Note: the PDK is modified. The flow below ran on IHP SG13G2 with a modified .lib file, in which the cells' delays, pin capacitances and power were randomly rescaled. The results are therefore not those of the original IHP SG13G2. The other PDK files (.lef, .gds, wire RC) are unchanged.

==> src/rtl/usb_rcv_ctrl.sv <==
// USB receive control: SYNC check, per-byte FIFO write strobes,
// EOP framing and overlength error detection.
module usb_rcv_ctrl #(
    parameter logic [7:0] SYNC_BYTE = 8'h80,
    parameter int         MAX_BYTES = 64
) (
    input  logic       clk,
    input  logic       n_rst,
    input  logic       d_edge,
    input  logic       eop,
    input  logic       shift_enable,
    input  logic       byte_received,
    input  logic [7:0] rcv_data,
    output logic       rcving,
    output logic       w_enable,
    output logic       r_error,
    output logic [6:0] pkt_bytes
);

    typedef enum logic [2:0] {
        IDLE     = 3'd0,
        SYNC     = 3'd1,
        RCV      = 3'd2,
        STORE    = 3'd3,
        FULL     = 3'd4,
        ERR_WAIT = 3'd5,
        EOP_DONE = 3'd6,
        ERR_EOP  = 3'd7
    } state_t;

    localparam logic [6:0] MAX_B = 7'(MAX_BYTES);

    state_t     state_q, state_d;
    logic [2:0] bit_cnt_q, bit_cnt_d;
    logic       rcving_q, rcving_d;
    logic       w_enable_q, w_enable_d;
    logic       r_error_q, r_error_d;
    logic [6:0] pkt_bytes_q, pkt_bytes_d;
    logic       eop_s;

    assign eop_s = eop & shift_enable;

    always_comb begin
        state_d     = state_q;
        bit_cnt_d   = bit_cnt_q;
        r_error_d   = r_error_q;
        pkt_bytes_d = pkt_bytes_q;

        unique case (state_q)
            IDLE: begin
                if (d_edge) begin
                    state_d     = SYNC;
                    r_error_d   = 1'b0;
                    pkt_bytes_d = '0;
                    bit_cnt_d   = '0;
                end
            end
            SYNC: begin
                if (byte_received) begin
                    bit_cnt_d = '0;
                    if (rcv_data == SYNC_BYTE) begin
                        state_d = RCV;
                    end else begin
                        state_d   = ERR_WAIT;
                        r_error_d = 1'b1;
                    end
                end else if (eop_s) begin
                    state_d   = ERR_EOP;
                    r_error_d = 1'b1;
                end
            end
            RCV: begin
                if (byte_received) begin
                    state_d   = STORE;
                    bit_cnt_d = '0;
                    // Count on entry so pkt_bytes already shows the new total in STORE
                    if (pkt_bytes_q < MAX_B) begin
                        pkt_bytes_d = pkt_bytes_q + 7'd1;
                    end
                end else if (eop_s) begin
                    if (bit_cnt_q == 3'd0) begin
                        state_d = EOP_DONE;
                    end else begin
                        state_d   = ERR_EOP;
                        r_error_d = 1'b1;
                    end
                end else if (shift_enable) begin
                    bit_cnt_d = bit_cnt_q + 3'd1;
                end
            end
            STORE: begin
                if (pkt_bytes_q == MAX_B) begin
                    state_d = FULL;
                end else begin
                    state_d = RCV;
                end
            end
            FULL: begin
                if (byte_received) begin
                    state_d   = ERR_WAIT;
                    r_error_d = 1'b1;
                end else if (eop_s) begin
                    state_d = EOP_DONE;
                end
            end
            ERR_WAIT: begin
                if (eop_s) begin
                    state_d   = ERR_EOP;
                    r_error_d = 1'b1;
                end
            end
            EOP_DONE, ERR_EOP: begin
                if (d_edge) begin
                    state_d = IDLE;
                end
            end
            default: state_d = IDLE;
        endcase
    end

    // Outputs decoded from the next state so they line up with the state register
    always_comb begin
        rcving_d   = 1'b0;
        w_enable_d = 1'b0;
        unique case (state_d)
            SYNC, RCV, FULL, ERR_WAIT: rcving_d = 1'b1;
            STORE: begin
                rcving_d   = 1'b1;
                w_enable_d = 1'b1;
            end
            default: rcving_d = 1'b0;
        endcase
    end

    always_ff @(posedge clk or negedge n_rst) begin
        if (!n_rst) begin
            state_q     <= IDLE;
            bit_cnt_q   <= '0;
            rcving_q    <= 1'b0;
            w_enable_q  <= 1'b0;
            r_error_q   <= 1'b0;
            pkt_bytes_q <= '0;
        end else begin
            state_q     <= state_d;
            bit_cnt_q   <= bit_cnt_d;
            rcving_q    <= rcving_d;
            w_enable_q  <= w_enable_d;
            r_error_q   <= r_error_d;
            pkt_bytes_q <= pkt_bytes_d;
        end
    end

    assign rcving    = rcving_q;
    assign w_enable  = w_enable_q;
    assign r_error   = r_error_q;
    assign pkt_bytes = pkt_bytes_q;

endmodule

==> config.mk <==
export PLATFORM = ihp-sg13g2
export DESIGN_NAME = usb_rcv_ctrl
export DESIGN_NICKNAME = d
export VERILOG_FILES = /design/src/rtl/usb_rcv_ctrl.sv
export SDC_FILE = /design/constraint.sdc
export NUM_CORES = 1
export LEC_CHECK = 0
export BUFFER_PORTS_ARGS = -buffer_cell sg13g2_buf_4
export CAP_MARGIN = 10
export CELL_PAD_IN_SITES_DETAIL_PLACEMENT = 1
export CELL_PAD_IN_SITES_GLOBAL_PLACEMENT = 2
export CORE_MARGIN = 20
export CORE_UTILIZATION = 30
export CTS_BUF_LIST = sg13g2_buf_16
export CTS_CLUSTER_SIZE = 6
export DETAILED_ROUTE_END_ITERATION = 16
export LIB_FILES = /design/modified/sg13g2_stdcell_typ_1p20V_25C.lib
export PLACE_DENSITY_LB_ADDON = 0.1
export SLEW_MARGIN = 15
export SYNTH_ARGS = -nofsm -noshare
export SYNTH_HDL_FRONTEND = slang
export SYNTH_SLANG_ARGS = --single-unit
==> constraint.sdc <==
create_clock -name clk -period 1.37 [get_ports clk]
set_input_delay 0.137 -clock clk [delete_from_list [all_inputs] [get_ports clk]]
set_output_delay 0.137 -clock clk [all_outputs]
set_load 0.02 [all_outputs]
==> ihp-sg13g2_excerpts/config.mk <==
# Some lines of ihp-sg13g2/config.mk
# A value set with ?= is a default, which the design's own settings replace.
export DONT_USE_CELLS += \
sg13g2_lgcp_1 \
sg13g2_sighold \
sg13g2_slgcp_1 \
sg13g2_dfrbp_2
export IO_PLACER_V ?= Metal2
export IO_PLACER_H ?= Metal3
export MIN_ROUTING_LAYER    ?= Metal2
export MAX_ROUTING_LAYER    ?= Metal5
==> ihp-sg13g2_excerpts/tech.lef <==
# Some lines of ihp-sg13g2/lef/sg13g2_tech.lef
LAYER Metal1
  TYPE ROUTING ;
  DIRECTION HORIZONTAL ;
  PITCH 0.42 ;
  WIDTH 0.16 ;
END Metal1
LAYER Metal2
  TYPE ROUTING ;
  DIRECTION VERTICAL ;
  PITCH 0.48 ;
  WIDTH 0.20 ;
END Metal2
LAYER Metal3
  TYPE ROUTING ;
  DIRECTION HORIZONTAL ;
  PITCH 0.42 ;
  WIDTH 0.20 ;
END Metal3
LAYER Metal4
  TYPE ROUTING ;
  DIRECTION VERTICAL ;
  PITCH 0.48 ;
  WIDTH 0.20 ;
END Metal4
LAYER Metal5
  TYPE ROUTING ;
  DIRECTION HORIZONTAL ;
  PITCH 0.42 ;
  WIDTH 0.20 ;
END Metal5
# Some lines of ihp-sg13g2/lef/sg13g2_stdcell.lef
SITE CoreSite
  CLASS CORE ;
  SIZE 0.48 BY 3.78 ;
END CoreSite
==> ihp-sg13g2_excerpts/setRC.tcl <==
# Some lines of ihp-sg13g2/setRC.tcl
# Resistance in kohm and capacitance in pF, per um of wire. Final timing uses extracted values instead.
set_layer_rc -layer Metal2 -resistance 2.53519E-03 -capacitance 1.69121E-04
set_layer_rc -layer Metal3 -resistance 1.54329E-03 -capacitance 1.82832E-04
set_layer_rc -layer Metal4 -resistance 6.31424E-04 -capacitance 1.66454E-04
set_layer_rc -layer Metal5 -resistance 6.84051E-04 -capacitance 8.57431E-05
set_wire_rc -signal -resistance 2.07259E-03 -capacitance 1.73072E-04
set_wire_rc -clock -resistance 2.48603E-03 -capacitance 1.44812E-04
==> ihp-sg13g2_excerpts/modified/cells.lib <==
/* modified .lib (not the original values) */
/* Excerpt of the modified library that the flow read. Cells: for some kinds of gate, the type with
   the most total area after synthesis (run 1). Some cells of the worst setup path after layout (run
   1) are included. Some of that path's arcs have their delay table, with only the index points near
   the path's slews and loads. Further tables are examples, with their first few index points only.
   Other cells, attributes and tables are omitted. */
/* /design/modified/sg13g2_stdcell_typ_1p20V_25C.lib (modified) */
library (sg13g2_stdcell_typ_1p20V_25C) {
  delay_model : table_lookup;
  capacitive_load_unit (1,pf);
  leakage_power_unit : "1pW";
  time_unit : "1ns";
  voltage_unit : "1V";
  input_threshold_pct_fall : 50;
  input_threshold_pct_rise : 50;
  nom_voltage : 1.2;
  output_threshold_pct_fall : 50;
  output_threshold_pct_rise : 50;
  slew_lower_threshold_pct_fall : 20;
  slew_lower_threshold_pct_rise : 20;
  slew_upper_threshold_pct_fall : 80;
  slew_upper_threshold_pct_rise : 80;
  power_lut_template (POWER_7x7ds1) {
    variable_1 : input_transition_time;
    variable_2 : total_output_net_capacitance;
  }
  lu_table_template (TIMING_DELAY_7x7ds1) {
    variable_1 : input_net_transition;
    variable_2 : total_output_net_capacitance;
  }
  power_lut_template (passive_POWER_7x1ds1) {
    variable_1 : input_transition_time;
  }
  cell (sg13g2_a21oi_1) {
    area : 9.072;
    cell_leakage_power : 84.713;
    pin (Y) {
      direction : "output";
      function : "!((A1*A2)+B1)";
      timing () {
        related_pin : "A2";
        timing_sense : negative_unate;
        timing_type : combinational;
        cell_fall (TIMING_DELAY_7x7ds1) {
          index_1 ("0.0966, 0.174");
          index_2 ("0.001, 0.0234");
          values ( \
            "0.0732505, 0.177339", \
            "0.0923705, 0.210002" \
          );
        }
      }
      internal_power () {
        related_pin : "B1";
        rise_power (POWER_7x7ds1) {
          index_1 ("0.0186, 0.0966");
          index_2 ("0.001, 0.0234");
          values ( \
            "0.00231502, 0.00277691", \
            "0.00225366, 0.00252001" \
          );
        }
      }
    }
    pin (A1) {
      direction : "input";
      capacitance : 0.00349615;
    }
    pin (A2) {
      direction : "input";
      capacitance : 0.00353741;
    }
    pin (B1) {
      direction : "input";
      capacitance : 0.00333882;
    }
  }
  cell (sg13g2_and4_1) {
    area : 14.5152;
    pin (X) {
      direction : "output";
      function : "(A*B*C*D)";
      timing () {
        related_pin : "A";
        timing_sense : positive_unate;
        timing_type : combinational;
        cell_rise (TIMING_DELAY_7x7ds1) {
          index_1 ("0.0186, 0.0966, 0.174");
          index_2 ("0.001, 0.0234");
          values ( \
            "0.163848, 0.283176", \
            "0.207158, 0.327475", \
            "0.242532, 0.364169" \
          );
        }
      }
    }
    pin (A) {
      direction : "input";
      capacitance : 0.00270154;
    }
    pin (B) {
      direction : "input";
      capacitance : 0.0028452;
    }
    pin (C) {
      direction : "input";
      capacitance : 0.00283996;
    }
    pin (D) {
      direction : "input";
      capacitance : 0.00284903;
    }
  }
  cell (sg13g2_and4_2) {
    area : 16.3296;
    cell_leakage_power : 185.511;
    pin (X) {
      direction : "output";
      function : "(A*B*C*D)";
    }
    pin (A) {
      direction : "input";
      capacitance : 0.00270598;
    }
    pin (B) {
      direction : "input";
      capacitance : 0.00284154;
    }
    pin (C) {
      direction : "input";
      capacitance : 0.00283904;
    }
    pin (D) {
      direction : "input";
      capacitance : 0.00284669;
    }
  }
  cell (sg13g2_buf_4) {
    area : 14.5152;
    cell_leakage_power : 354.222;
    pin (X) {
      direction : "output";
      function : "A";
      timing () {
        related_pin : "A";
        timing_sense : positive_unate;
        timing_type : combinational;
        cell_rise (TIMING_DELAY_7x7ds1) {
          index_1 ("0.0186, 0.0966");
          index_2 ("0.001, 0.0936, 0.156");
          values ( \
            "0.0786576, 0.162584, 0.211448", \
            "0.124944, 0.210183, 0.258793" \
          );
        }
      }
    }
    pin (A) {
      direction : "input";
      capacitance : 0.00518301;
    }
  }
  cell (sg13g2_dfrbpq_1) {
    area : 48.9888;
    cell_leakage_power : 285.889;
    pin (Q) {
      direction : "output";
      function : "IQ";
    }
    pin (CLK) {
      direction : "input";
      capacitance : 0.00404373;
      internal_power () {
        rise_power (passive_POWER_7x1ds1) {
          index_1 ("0.0186, 0.0966");
          values ( \
            "0.0118201, 0.0114067" \
          );
        }
      }
    }
    pin (D) {
      direction : "input";
      capacitance : 0.00207265;
    }
    pin (RESET_B) {
      direction : "input";
      capacitance : 0.00742652;
    }
    ff (IQ,IQN) {
      clear : "RESET_B'";
      clocked_on : "CLK";
      next_state : "D";
    }
  }
  cell (sg13g2_dfrbpq_2) {
    area : 50.8032;
    pin (Q) {
      direction : "output";
      function : "IQ";
      timing () {
        related_pin : "CLK";
        timing_sense : non_unate;
        timing_type : rising_edge;
        cell_rise (TIMING_DELAY_7x7ds1) {
          index_1 ("0.0186, 0.0966, 0.174");
          index_2 ("0.001, 0.0468, 0.078");
          values ( \
            "0.194276, 0.277524, 0.328053", \
            "0.237832, 0.321071, 0.371561", \
            "0.267629, 0.350849, 0.401292" \
          );
        }
      }
    }
    pin (CLK) {
      direction : "input";
      capacitance : 0.00405743;
    }
    pin (D) {
      direction : "input";
      capacitance : 0.00207799;
    }
    pin (RESET_B) {
      direction : "input";
      capacitance : 0.00749085;
    }
    ff (IQ,IQN) {
      clear : "RESET_B'";
      clocked_on : "CLK";
      next_state : "D";
    }
  }
  cell (sg13g2_inv_1) {
    area : 5.4432;
    cell_leakage_power : 39.692;
    pin (Y) {
      direction : "output";
      function : "!(A)";
    }
    pin (A) {
      direction : "input";
      capacitance : 0.0028101;
    }
  }
  cell (sg13g2_inv_2) {
    area : 7.2576;
    pin (Y) {
      direction : "output";
      function : "!(A)";
      timing () {
        related_pin : "A";
        timing_sense : negative_unate;
        timing_type : combinational;
        cell_fall (TIMING_DELAY_7x7ds1) {
          index_1 ("0.0186, 0.0966");
          index_2 ("0.001, 0.0468, 0.078");
          values ( \
            "0.0254351, 0.10535, 0.156049", \
            "0.0503006, 0.172356, 0.227909" \
          );
        }
      }
    }
    pin (A) {
      direction : "input";
      capacitance : 0.00556138;
    }
  }
  cell (sg13g2_mux2_1) {
    area : 18.144;
    cell_leakage_power : 135.486;
    pin (X) {
      direction : "output";
      function : "(!S*A0)+(S*A1)";
      timing () {
        related_pin : "A0";
        timing_sense : positive_unate;
        timing_type : combinational;
        cell_rise (TIMING_DELAY_7x7ds1) {
          index_1 ("0.0186, 0.0966");
          index_2 ("0.001, 0.0234");
          values ( \
            "0.0762072, 0.144328", \
            "0.110464, 0.178905" \
          );
        }
      }
    }
    pin (A0) {
      direction : "input";
      capacitance : 0.00364252;
    }
    pin (A1) {
      direction : "input";
      capacitance : 0.00377884;
    }
    pin (S) {
      direction : "input";
      capacitance : 0.00661591;
    }
  }
  cell (sg13g2_nand2_1) {
    area : 7.2576;
    cell_leakage_power : 52.8096;
    pin (Y) {
      direction : "output";
      function : "!(A*B)";
      timing () {
        related_pin : "A";
        timing_sense : negative_unate;
        timing_type : combinational;
        cell_rise (TIMING_DELAY_7x7ds1) {
          index_1 ("0.0186, 0.0966");
          index_2 ("0.001, 0.0234, 0.039");
          values ( \
            "0.020219, 0.0773057, 0.115785", \
            "0.038898, 0.115267, 0.155119" \
          );
        }
      }
    }
    pin (A) {
      direction : "input";
      capacitance : 0.00386715;
    }
    pin (B) {
      direction : "input";
      capacitance : 0.00399068;
    }
  }
  cell (sg13g2_nor2_1) {
    area : 7.2576;
    cell_leakage_power : 71.3142;
    pin (Y) {
      direction : "output";
      function : "!(A+B)";
      timing () {
        related_pin : "B";
        timing_sense : negative_unate;
        timing_type : combinational;
        cell_rise (TIMING_DELAY_7x7ds1) {
          index_1 ("0.0186, 0.0966, 0.174");
          index_2 ("0.001, 0.0234, 0.039");
          values ( \
            "0.0357981, 0.169563, 0.260557", \
            "0.0589015, 0.20522, 0.296315", \
            "0.0713809, 0.238813, 0.331208" \
          );
        }
      }
    }
    pin (A) {
      direction : "input";
      capacitance : 0.0044698;
    }
    pin (B) {
      direction : "input";
      capacitance : 0.00429102;
    }
  }
  cell (sg13g2_o21ai_1) {
    area : 9.072;
    cell_leakage_power : 116.509;
    pin (Y) {
      direction : "output";
      function : "!((A1+A2)*B1)";
      timing () {
        related_pin : "A1";
        timing_sense : negative_unate;
        timing_type : combinational;
        cell_rise (TIMING_DELAY_7x7ds1) {
          index_1 ("0.0186, 0.0966");
          index_2 ("0.001, 0.0234");
          values ( \
            "0.0588205, 0.196792", \
            "0.0839065, 0.225308" \
          );
        }
      }
      internal_power () {
        related_pin : "B1";
        rise_power (POWER_7x7ds1) {
          index_1 ("0.0186, 0.0966, 0.174");
          index_2 ("0.001, 0.0234, 0.039");
          values ( \
            "0.00134639, 0.00175468, 0.00174862", \
            "0.00122446, 0.00156704, 0.00159802", \
            "0.00134234, 0.00145203, 0.00156044" \
          );
        }
      }
    }
    pin (A1) {
      direction : "input";
      capacitance : 0.00414701;
    }
    pin (A2) {
      direction : "input";
      capacitance : 0.00410894;
    }
    pin (B1) {
      direction : "input";
      capacitance : 0.00394784;
    }
  }
  cell (sg13g2_or2_1) {
    area : 9.072;
    cell_leakage_power : 117.193;
    pin (X) {
      direction : "output";
      function : "(A+B)";
      timing () {
        related_pin : "A";
        timing_sense : positive_unate;
        timing_type : combinational;
        cell_rise (TIMING_DELAY_7x7ds1) {
          index_1 ("0.0186, 0.0966, 0.174");
          index_2 ("0.001, 0.0234, 0.039");
          values ( \
            "0.0755314, 0.163937, 0.222137", \
            "0.125331, 0.214438, 0.272709", \
            "0.157446, 0.247718, 0.305934" \
          );
        }
      }
    }
    pin (A) {
      direction : "input";
      capacitance : 0.00350563;
    }
    pin (B) {
      direction : "input";
      capacitance : 0.00326191;
    }
  }
  cell (sg13g2_xnor2_1) {
    area : 14.5152;
    cell_leakage_power : 159.709;
    pin (Y) {
      direction : "output";
      function : "!(A^B)";
      timing () {
        related_pin : "A";
        timing_sense : non_unate;
        timing_type : combinational;
        cell_rise (TIMING_DELAY_7x7ds1) {
          index_1 ("0.0186, 0.0966");
          index_2 ("0.001, 0.0234");
          values ( \
            "0.0636434, 0.218106", \
            "0.0958672, 0.255742" \
          );
        }
      }
    }
    pin (A) {
      direction : "input";
      capacitance : 0.0084889;
    }
    pin (B) {
      direction : "input";
      capacitance : 0.00768335;
    }
  }
}
(results with the modified .lib)
# Cells and area after synthesis (run 1), for the excerpt's cell types
[synth_cell_usage]
columns = ["cell_type", "n", "total_area_um2"]
rows = [
  ["dfrbpq_1", 16, 783.8],
  ["o21ai_1", 15, 136.1],
  ["a21oi_1", 10, 90.7],
  ["nor2_1", 11, 79.8],
  ["nand2_1", 9, 65.3],
  ["mux2_1", 3, 54.4],
  ["inv_1", 7, 38.1],
  ["or2_1", 4, 36.3],
  ["buf_4", 2, 29.0],
  ["xnor2_1", 2, 29.0],
  ["and4_2", 1, 16.3],
  ["and4_1", 1, 14.5],
  ["inv_2", 1, 7.3],
  ["types not in the excerpt (16)", 36, 381.0],
  ["all cells", 118, 1761.7],
]

# Cell delays on the worst setup path of the routed design (run 1)
# Loads are pin plus wire capacitance. Wire resistance can move a delay away from a plain table lookup.
[layout_path_start]
path_type = "reg2reg"
launch_clk_at_ns = 0.1576
[layout_arcs]
columns = ["cell_type", "pins", "edge_in_out", "input_wire_delay_ns", "input_slew_ns", "fanout", "load_cap_pF", "cell_delay_ns"]
rows = [
  ["dfrbpq_2", "CLK to Q", "rise to rise", 0.0000, 0.0232, 4, 0.0268, 0.2436],
  ["inv_2", "A to Y", "rise to fall", 0.0001, 0.0761, 3, 0.0149, 0.0775],
  ["o21ai_1", "A1 to Y", "fall to rise", 0.0001, 0.0554, 1, 0.0038, 0.0879],
  ["and4_2", "B to X", "rise to rise", 0.0000, 0.0663, 2, 0.0180, 0.3048],
  ["and4_1", "A to X", "rise to rise", 0.0002, 0.1025, 2, 0.0132, 0.2756],
  ["a21oi_1", "A2 to Y", "rise to fall", 0.0001, 0.1110, 1, 0.0065, 0.1030],
  ["nor2_1", "B to Y", "fall to rise", 0.0001, 0.0705, 1, 0.0057, 0.0812],
]
[layout_path_end]
arrival_time_ns = 1.3318
t_required_ns = 1.3770
setup_slack_ns = 0.0452

(results with the modified .lib)
==> results by stage, run 1 <==
Clock tree:
- In this run, CTS created clock tree buffers numbering 5.
- The H-tree was split into 2 levels.
- The tree is rooted in a buf_16.
- The number of buffers between clock root and the deepest sink is 2.
- The clock latency reported for the late side of the worst-skew pair is about 160 ps.
- The clock transition time at the flip-flop clock pins of the worst setup and hold paths is ~20 ps.
- The clock tree from TritonCTS is built.
- The hold-fix buffer count after cts is 0.
- The TritonCTS sink count is 16.

Global route:
- Global routing used 4.540% of the available tracks.
- The first global-routing pass estimated 6818 um of wire.
- In the global route stage, Metal4 resource usage came out at 0%.
- The initial antenna violation count came to 0.
- The residual overflow from global routing is 0.
- Entering global routing, the biggest net connects 9 pins.
- For this run, global-route usage on Metal3 was measured as under 10%.
- The Metal2 usage is between 10% and 20%.
- Metal2 is the most crowded layer.
- The via count of the first global-routing pass is 1086.

Floorplanning:
- Once the floorplan was initialized, standard cells occupied roughly a third of the core.
- For this floorplan the total number of well-tap instances is 0.
- The die extent in y is around 120 um.
- The number of placement rows is 19.
- The die is around 120 um wide.
- The total die area is about 0.014 mm^2.
- The placeable core region is around 0.0055 mm^2.
- The I/O pin count is 24.

Synthesis:
- The cell with the most instances after synthesis is dfrbpq_1.
- In the synthesized netlist the dominant register cell turns out to be dfrbpq_1.
- The cell taking the most area after synthesis is dfrbpq_1.
- The post-synth net total is roughly 130.
- Ranked by total cell area, the synthesized netlist is headed by dfrbpq_1 44%, o21ai_1 7.7%, a21oi_1 5.1%.
- The cell count after synthesis came out at ~120.
- For this run, the number of Yosys warnings is 1.
- For this run, the register share of the synthesized area comes to around 44%.
- By count the netlist is led by 16 x dfrbpq_1, 15 x o21ai_1, 11 x nor2_1.
- After synthesis the cells add up to 0.001762 mm^2.
- The area share of the leading cell type in the synthesized netlist is between 40% and 50%.
- The count of different cell masters after synthesis is 29.
- A synthesized cell averages 14.93 um^2.
- The register bit total from synthesis is 16.

Timing:
- For the finished layout, the period the worst path requires is about 1300 ps.
- Setup violations remaining at the end of the flow were counted as 0.
- The worst relative slew slack is 86.73%.
- The total count of max-transition violations in the final report is 0.
- The number of endpoints with negative hold slack in the final report came to 0.
- Static timing analysis puts the maximum clock frequency at about 750 MHz.
- In the final timing run, aggregate negative setup slack is 0 ps.
- The number of max-fanout violations in the final report is 0.
- At the pin with the least slew margin, the transition time is around 330 ps.
- Setup repair after global routing could not meet its margin everywhere.
- The final setup skew is 2.025 ps.
- The final worst-path cycle share is a little over nine tenths.

Power:
- For this design the ratio of total power to cell area is 1008 mW/mm^2.
- The maximum vdd drop is 0.006004 V.
- The internal portion of the total power is between 1.5 and 2 mW.
- The fraction of power consumed by the clock network is 28.8%.
- The switching share of power is a little under a third.
- Registers are responsible for about 38% of the overall power.
- For this design the static power due to leakage is around 160 nW.
- The analysis attributes to net switching a power of 0.8081 mW.
- The total power draw is 2.557 mW.
- The combinational share of power is between 30% and 40%.

Placed design:
- The cell total after placement is 157.
- Routability-driven placement finished with a final weighted congestion of approximately 0.54.
- The count of buffers from port buffering is 23.
- Detailed placement finished with a half-perimeter wire length of 3537 um.

Worst setup path:
- The startpoint type of the worst setup path is a register.
- In this run the critical register-to-register path is captured at pkt_bytes[6].
- The critical path class is reg2reg.
- In this run the critical register-to-register path is launched from state_q[1].
- The start point of the critical path is state_q[1].
- At the worst endpoint, the required time is around 1400 ps.
- In this run the worst path has a maximum fanout of 4.
- Data on the critical path arrives at its endpoint at around 1300 ps.
- The worst reg-to-reg path cell count is 6.
- The worst setup path is captured at a register.
- The minimum setup slack among reg-to-reg paths is between 40 and 50 ps.

Finish:
- Summing all multi-input logic gate instances after layout gives 930.8 um^2.
- Summing all flip-flop and latch instances after layout gives around 790 um^2.
- The total of fill cells in the finished design is 395.
- The final net count is approximately 180.
- In the final layout, the share of cells above drive strength 1 is roughly 26%.
- The number of antenna diodes in the final layout is 0.
- The area overhead of the layout relative to synthesis is 43.98%.
- The non-filler instance count after layout is between 150 and 200.

Routing:
- The routed via count divided by cell count is approximately 5.8.
- The iteration-0 DRC count of the detailed router is between 50 and 60.
- For this run, the detailed router's first-pass iteration total came to 4.
- In this run the remaining antenna-violating nets after routing total 0.
- The detailed router placed a little under 1000 vias in this run.
- For this run, design rule violations remaining after detail routing come to 0.
- The total detailed-routing wirelength is around 4300 um.
- The average detailed-routed wire length per instance is about 25 um.

Outcome:
- The flow ran to the end, and the final reports show no timing, DRC or antenna violations.

Run:
- The tool flagged a number of max-cap violations equal to 0.

Worst hold path:
- The classification of the worst-slack hold path is in2async.
==> metrics by stage <==
stage / worst slack (ps) / util [%] / cell area, um^2 / hold WS [ps]
after floorplan: 27.56 / - / 1764 / 249.5
after global placement: 24.84 / 40.48 / 2219 / 363.8
after detailed placement: 3.548 / 40.48 / 2219 / 362.6
after CTS: 10.98 / 44.92 / 2462 / 204.2
after global routing: -10.03 / 46.28 / 2537 / 206.6
final: 45.18 / 46.28 / 2537 / 208.6
==> worst max-delay path: stages (launching register included) <==
cell and delay [ps]:
dfrbpq_2 240, inv_2 80, o21ai_1 90, and4_2 300, and4_1 280, a21oi_1 100
nor2_1 80
==> cells in the final DEF, fill, tap and decap left out <==
cell type	netlist	layout
buf_8	0	2
and4_2	1	1
a21oi_1	10	10
buf_4	2	23
nand2b_1	5	4
buf_16	0	5
o21ai_1	15	15
buf_1	1	18
nor4_2	0	2
buf_2	0	2
nor3_1	7	6
a22oi_1	1	1
inv_1	7	10
or2_1	4	4
nand3_1	4	4
mux2_1	3	3
nand2_1	9	9
nor3_2	1	2
xnor2_1	2	2
nor2_2	1	1
or4_1	1	1
xor2_1	2	2
nor2b_1	3	3
dfrbpq_2	0	2
nor2_1	11	11
nand2b_2	1	2
and4_1	1	1
nand3b_1	1	1
dfrbpq_1	16	14
nand4_1	2	2
inv_2	1	1
a21o_1	1	1
a221oi_1	1	1
nor4_1	4	2
==> what timing repair did <==
action	CTS	global route
endpoints found under the setup margin	0	7
resized for setup	0	7
setup buffers	0	3
==> power groups by stage <==
| stage | Clock [mW] | Sequential [mW] | Combinational, mW |
|---|---|---|---|
| after CTS | 0.742 | 0.965 | 0.829 |
| after floorplan | 0 | 1.01 | 0.453 |
| final | 0.736 | 0.968 | 0.853 |
| after global routing | 0.760 | 0.981 | 0.943 |
| after detailed placement | 0 | 0.972 | 0.824 |
| after global placement | 0 | 0.967 | 0.814 |
==> final cells by class <==
| type | instances | share of cell area (%) |
|---|---|---|
| sequential | 16 | 31.04 |
| clock buffer | 5 | 8.941 |
| inverter | 8 | 1.788 |
| multi-input combinational | 91 | 36.70 |
| clock inverter | 3 | 0.6438 |
| timing repair buffer | 45 | 20.89 |
==> worst max path at each step <==
| stage | to | cells past startpoint |
|---|---|---|
| 2_1_floorplan | pkt_bytes[5] | 6 |
| 3_3_place_gp | pkt_bytes[4] | 7 |
| 3_5_place_dp | pkt_bytes[4] | 7 |
| 4_1_cts | pkt_bytes[4] | 7 |
| 5_1_grt | pkt_bytes[6] | 6 |
| 6_report | pkt_bytes[6] | 6 |
==> cells by family after synthesis <==
group,count (synthesis),share of synthesized area (%)
buf+inv,11,4.634
compound gates,28,15.03
flops,16,44.49
xor+xnor,4,3.296
simple gates,56,29.45
mux,3,3.090
==> layer usage <==
layer	up-vias	part of all wire [%]	routed length (um)
Metal1	525	-	-
Metal2	446	52	2206
Metal3	6	48	2044
Metal4	0	0.30	13
Metal5	-	0	0
==> registers in the layout, indices dropped and copies added (netlist names) <==
name,flops
rcving,1
bit_cnt_q,3
pkt_bytes,7
state_q,3
r_error,1
w_enable,1
Power figures use the tool's default switching activity.
==> inputs of run 2 (changes only) <==
Settings changed: CORE_ASPECT_RATIO set to 1.1.
(results with the modified .lib)
==> results by stage, run 2 (synthesis results as in run 1) <==
Timing:
- Setup repair after global routing could not meet its margin everywhere.
- The smallest clock period supported by the final layout is computed as between 1000 and 1500 ps.
- The number of endpoints with negative hold slack in the final report is 0.
- For this run, the top clock speed supported by timing is 736.1 MHz.
- The total count of max-transition violations in the final report is 0.
- Of the available clock period, the critical path in the final layout requires between 90% and 100%.
- The sum of negative setup slack is 0 ps.
- The number of max-fanout violations in the final report is 0.
- Once routing completed, OpenROAD measured the worst setup slack at between 10 and 15 ps.
- Setup violations remaining at the end of the flow were counted as 0.
- In this run the tightest slew margin relative to its limit is 87.92%.
- The worst hold slack after final layout is 203.1 ps.
- For the final database, setup skew stands at between 1.5 and 2 ps.
- The transition time of the tightest slew-check pin is 303.0 ps.

Floorplanning:
- The total die area is around 0.014 mm^2.
- The floorplan step set the die width to around 110 um.
- The flow inserted 0 tap cells.
- The region available for standard cell placement spans ~0.0055 mm^2.
- The number of placement rows is 20.
- In this run the vertical extent of the chip is 120.4 um.
- The initial core utilization is 32.15%.
- The I/O pin count is 24.

Worst setup path:
- Walking the worst path, the cells encountered are nand2b_2, o21ai_1, and4_2, and4_1, xnor2_1, nor2_1.
- The master of the slowest instance on the critical path is and4_2.
- The start point of the critical path is pkt_bytes[6].
- The category of the worst setup path capture point is a register.
- The number of cells on the worst reg-to-reg path is 6.
- The critical path class is reg2reg.
- The worst setup path is launched from a register.
- The beginning of the worst register-to-register path is pkt_bytes[6].
- For the worst setup path, the data arrival time is 1370 ps.
- The minimum setup slack among reg-to-reg paths is between 10 and 15 ps.
- The end point of the critical path is pkt_bytes[5].
- Of all nets on the critical path, the largest fanout is 3.
- For this run, the slowest stage of the critical path takes roughly 320 ps.
- For the worst setup path, the data required time is 1380 ps.
- The endpoint of the worst register-to-register path is pkt_bytes[5].

Clock tree:
- For this design, the CTS-stage hold fixing added 0 buffers.
- The TritonCTS sink count is 16.
- The root cell of the clock tree is buf_16.
- Clock latency on the worst-skew pair, taken at its later pin, is 160 ps.
- The clock passes through at most 2 buffers.
- The CTS H-tree depth is 2.
- Counting the buffers created by CTS gives 5.
- The clock transition time at the flip-flop clock pins of the worst setup and hold paths is 20 ps.
- The clock tree from TritonCTS is built.

Finish:
- The multi-input combinational cells in the finished layout cover a total of 918.1 um^2.
- The share of final-layout standard cells stronger than drive strength 1 is between 20% and 30%.
- The final net count is 190.
- The flip-flop count of the largest register after layout is 7.
- The total of fill cells in the finished design is just under 400.
- The area growth from synthesis to layout is 46.55%.
- The number of antenna diodes in the final layout is 0.
- The sequential cell area in the final layout is 789.3 um^2.
- In the layout the commonest cells are 29 x buf_1, 24 x buf_4, 15 x o21ai_1, 13 x dfrbpq_1, 11 x nor2_1.
- The most common library cell in the layout ignoring fill and taps is buf_1.
- Excluding fillers, the count of instances in the completed layout stands at between 150 and 200.

Outcome:
- The flow ran to the end, and the final reports show no timing, DRC or antenna violations.

Placed design:
- The count of buffers from port buffering is 23.
- After detailed placement, the design holds a cell count of between 150 and 200.
- The global placement routability congestion is a little under 0.5.
- Before CTS, the worst setup slack after placement is -18.84 ps.
- The half-perimeter wire length after detailed placement is ~3600 um.

Power:
- In this run the power density over the cells is ~1000 mW/mm^2.
- IR analysis of the VDD net gives a maximum drop of roughly 0.007 V.
- The static leakage is around 160 nW.
- The design draws 2.589 mW.

Global route:
- The initial antenna violation count is 0.
- Across every metal layer, demand over resource in global routing totals under 10%.
- The wire length of the first global-routing pass is around 6800 um.
- Global routing finished with a remaining overflow of 0.
- The via count of the first global-routing pass is 1019.
- Entering global routing, the biggest net connects 8 pins.

Worst hold path:
- The tightest min-delay check is of the in2async type.

Routing:
- The total detailed-routing wirelength is about 4400 um.
- In this run the remaining antenna-violating nets after routing total 0.
- The first detailed-routing pass ran for 4 iterations.
- The iteration-0 DRC count of the detailed router is a little over 90.
- The average detailed-routed wire length per instance is around 25 um.
- In the routed layout, each cell is associated on average with a via count of 5.814.
- The total via count after detailed routing is approximately 1000.
- The DRC violation count after routing is 0.

Run:
- Max-cap violations in this run came to 0.
## run 2: cell types whose count changed in the layout (fill, tap and decap cells not counted), sizes merged
| cell | previous run | this run |
|---|---|---|
| buf | 50 | 59 |
## run 2: where the power goes
part / total (mW) / internal [mW] / switching (mW)
Combinational: 0.856 / 0.355 / 0.501
Sequential: 0.987 / 0.884 / 0.102
Clock: 0.746 / 0.515 / 0.231
Total: 2.59 / 1.75 / 0.834
## run 2: worst max-delay path, delay by kind of cell (launching register included)
kind | cells | cell delay, ps
flops | 1 | 220
simple gates | 4 | 760
compound gates | 1 | 90
xor+xnor | 1 | 140
## run 2: metal layers
metal / share of wire [%] / routed length [um] / global-route usage, %
Metal3: 37 / 1618 / 5.790
Metal5: 0 / 0 / 0
Metal2: 62 / 2737 / 14.29
Metal4: 1.3 / 59 / 0
## run 2: area by class of cell
| type | count | share of cell area (%) |
|---|---|---|
| flip-flops and latches | 16 | 30.57 |
| clock buffers | 5 | 8.784 |
| clock inverters | 3 | 0.6325 |
| multi-input cells | 91 | 35.56 |
| inverters | 8 | 1.897 |
| repair buffers | 54 | 22.56 |
## run 2: metrics by stage
stage	cell area, um^2	utilization [%]
final	2582	47.12
after global routing	2582	47.12
after CTS	2482	45.30
after detailed placement	2235	40.79
after global placement	2235	40.79
after floorplan	1764	-
## run 2: what timing repair did
| item | CTS | global route |
|---|---|---|
| gates cloned | 0 | 0 |
| setup buffers | 0 | 8 |
| endpoints found under the setup margin | 2 | 9 |
| resized for setup | 2 | 5 |
| pin swaps | 0 | 4 |
## run 2: worst min path at each step
stage	from	endpoint	slack, ps	depth (start not counted)
after global placement	n_rst	state_q[1]	360	1
after floorplan	n_rst	bit_cnt_q[0]	250	0
after detailed placement	n_rst	state_q[2]	370	1
after global routing	n_rst	state_q[1]	190	1
after CTS	n_rst	state_q[1]	200	1
final	n_rst	state_q[1]	200	1
==> inputs of run 3 (changes only) <==
Settings changed: PLACE_DENSITY_LB_ADDON 0.1 to 0.12.
(results with the modified .lib)
==> results by stage, run 3 (synthesis results as in run 1) <==
Floorplanning:
- The tap cell instance count is 0.
- The width of the die is around 110 um.
- The total die area is between 0.01 and 0.015 mm^2.
- The number of placement rows is 20.
- The region available for standard cell placement spans between 0.005 and 0.006 mm^2.
- The I/O pin count is 24.
- The die is ~120 um tall.
- The initial core utilization is between 30% and 40%.

Finish:
- At the end of the flow the core is filled with cells to roughly 46%.
- Leaving out fill and tap cells, the most frequent cells in the layout are 23 x buf_4, 21 x buf_1, 15 x o21ai_1, 13 x dfrbpq_1, 11 x nor2_1.
- The register with the most flip-flops in the layout has 7 of them.
- The library cell used most frequently in the layout, excluding fill and tap cells, is buf_4.
- In the final layout, the multi-input gates occupy 896.3 um^2.
- The sequential cell area in the final layout is between 700 and 800 um^2.
- The total of fill cells in the finished design is 407.
- The share of final-layout standard cells stronger than drive strength 1 is a little under a quarter.
- The final net count is between 150 and 200.
- The area overhead of the layout relative to synthesis is 41.71%.
- The number of antenna diodes in the final layout is 0.
- The non-filler instance count after layout is 171.

Timing:
- The worst path in the final design needs a cycle of ~1300 ps, including I/O delays and setup.
- On the final layout, the worst clock skew is between 2 and 2.5 ps.
- The total count of max-transition violations in the final report is 0.
- The number of max-fanout violations in the final report is 0.
- Timing would allow up to around 760 MHz.
- For the pin with the worst max-slew slack, the measured transition is 293.9 ps.
- Setup repair after global routing could not meet its margin everywhere.
- The number of endpoints with negative hold slack in the final report is 0.
- Setup violations remaining at the end of the flow were counted as 0.
- Headroom to the max-slew limit came out at slightly below 90%.
- The final worst-path cycle share is 96.08%.
- In the final timing run, aggregate negative setup slack is 0 ps.

Worst setup path:
- STA puts the critical path data arrival time at approximately 1300 ps.
- The required time of the critical path is around 1400 ps.
- The beginning of the worst register-to-register path is state_q[1].
- The critical path in this run is classified as reg2reg.
- Along the worst path, the maximum fanout reaches 5.
- The worst setup path is launched from a register.
- The worst reg-to-reg path cell count is 6.
- The category of the worst setup path capture point is a register.
- Setup slack on the worst reg-to-reg path comes out at between 50 and 60 ps.
- The worst register-to-register path ends at pkt_bytes[5].

Placed design:
- The count of buffers from port buffering is 23.
- The half-perimeter wire length after detailed placement is roughly 3500 um.
- At the end of routability-driven placement, the weighted congestion stood at around 0.50.
- Counting tap cells, the placed design contains a total of between 150 and 200 instances.

Routing:
- For this run, the detailed router's first-pass iteration total came to 4.
- The total via count after detailed routing is roughly 1000.
- The total detailed-routing wirelength is about 4300 um.
- For this run, design rule violations remaining after detail routing come to 0.
- After detailed routing, the number of vias per cell comes to ~5.7.
- In this run the remaining antenna-violating nets after routing total 0.
- The first routing iteration left 32 violations.
- The average detailed-routed wire length per instance is approximately 25 um.

Global route:
- The initial antenna violation count is 0.
- For this run, the total global-route usage over all layers was measured as 4.664%.
- The maximum number of pins on one net before global-route repair is 9.
- The residual overflow from global routing is 0.
- The via count of the first global-routing pass is roughly 1000.
- The first global-routing pass estimated 6732 um of wire.

Power:
- Across the VDD grid, the largest voltage drop is between 0.007 and 0.008 V.
- The analysis attributes to cell leakage a power of 160.6 nW.
- The power per cell area is ~1000 mW/mm^2.

Outcome:
- The flow ran to the end, and the final reports show no timing, DRC or antenna violations.

Clock tree:
- TritonCTS built the clock tree.
- The number of buffers between clock root and the deepest sink is 2.
- The clock tree synthesis step divided the H-tree into 2 levels.
- The clock transition time at the flip-flop clock pins of the worst setup and hold paths is approximately 30 ps.
- Hold repair after CTS inserted 0 buffers.
- The root buffer cell chosen for the clock tree is buf_16.
- The TritonCTS sink count is 16.
- At the later pin of the worst-skew pair, clock insertion delay measures around 160 ps.
- TritonCTS created 5 clock buffers.

Worst hold path:
- The classification of the worst-slack hold path is in2async.

Run:
- Max-cap violations in this run came to 0.
[run 3: cell count changes in the layout (fill, tap and decap cells not counted), sizes merged]
cell / delta
buf: -6
[run 3: final cells by class]
class | count | area share (%)
clock inverter | 3 | 0.6541
sequential | 16 | 31.61
timing repair buffer | 48 | 20.93
clock buffer | 5 | 9.084
inverter | 8 | 1.817
multi-input combinational | 91 | 35.90
[run 3: what timing repair did]
action | CTS | global route
setup buffers | 0 | 3
endpoints found under the setup margin | 0 | 8
gates resized for setup | 0 | 4
[run 3: where the power goes]
group	switching (mW)	internal, mW	total (mW)
logic	0.484	0.335	0.819
registers	0.0954	0.885	0.980
clock network	0.228	0.514	0.743
total	0.807	1.73	2.54
[run 3: critical path, cell delays in order (launching register included)]
cell and delay [ps]:
dfrbpq_2 250, inv_2 80, o21ai_1 90, and4_2 290, and4_1 270, xnor2_1 140, nor2_1 50
[run 3: worst max path at each step]
stage                       from  cells past startpoint      endpoint  slack, ps
floorplan           pkt_bytes[6]                      6  pkt_bytes[5]         30
global placement     rcv_data[4]                      8        rcving         20
detailed placement    state_q[1]                      7  pkt_bytes[4]         30
CTS                   state_q[1]                      7  pkt_bytes[4]          4
global route          state_q[1]                      6  pkt_bytes[5]        -10
finish                state_q[1]                      6  pkt_bytes[5]         50
[run 3: layer usage]
layer / global-route usage, % / wire length [um] / vias up
Metal1: - / - / 530
Metal4: 0 / 63 / 0
Metal3: 6.087 / 1558 / 13
Metal5: 0 / 0 / -
Metal2: 13.57 / 2639 / 433
[run 3: stage by stage]
stage | cell area [um^2] | worst slack, ps | hold slack [ps] | total power, mW
after floorplan | 1764 | 27.56 | 249.5 | 1.461
after global placement | 2224 | 23.67 | 359.6 | 1.767
after detailed placement | 2224 | 28.28 | 364.5 | 1.782
after CTS | 2468 | 4.184 | 247.2 | 2.534
after global routing | 2497 | -10.51 | 247.4 | 2.660
final | 2497 | 53.76 | 249.4 | 2.541
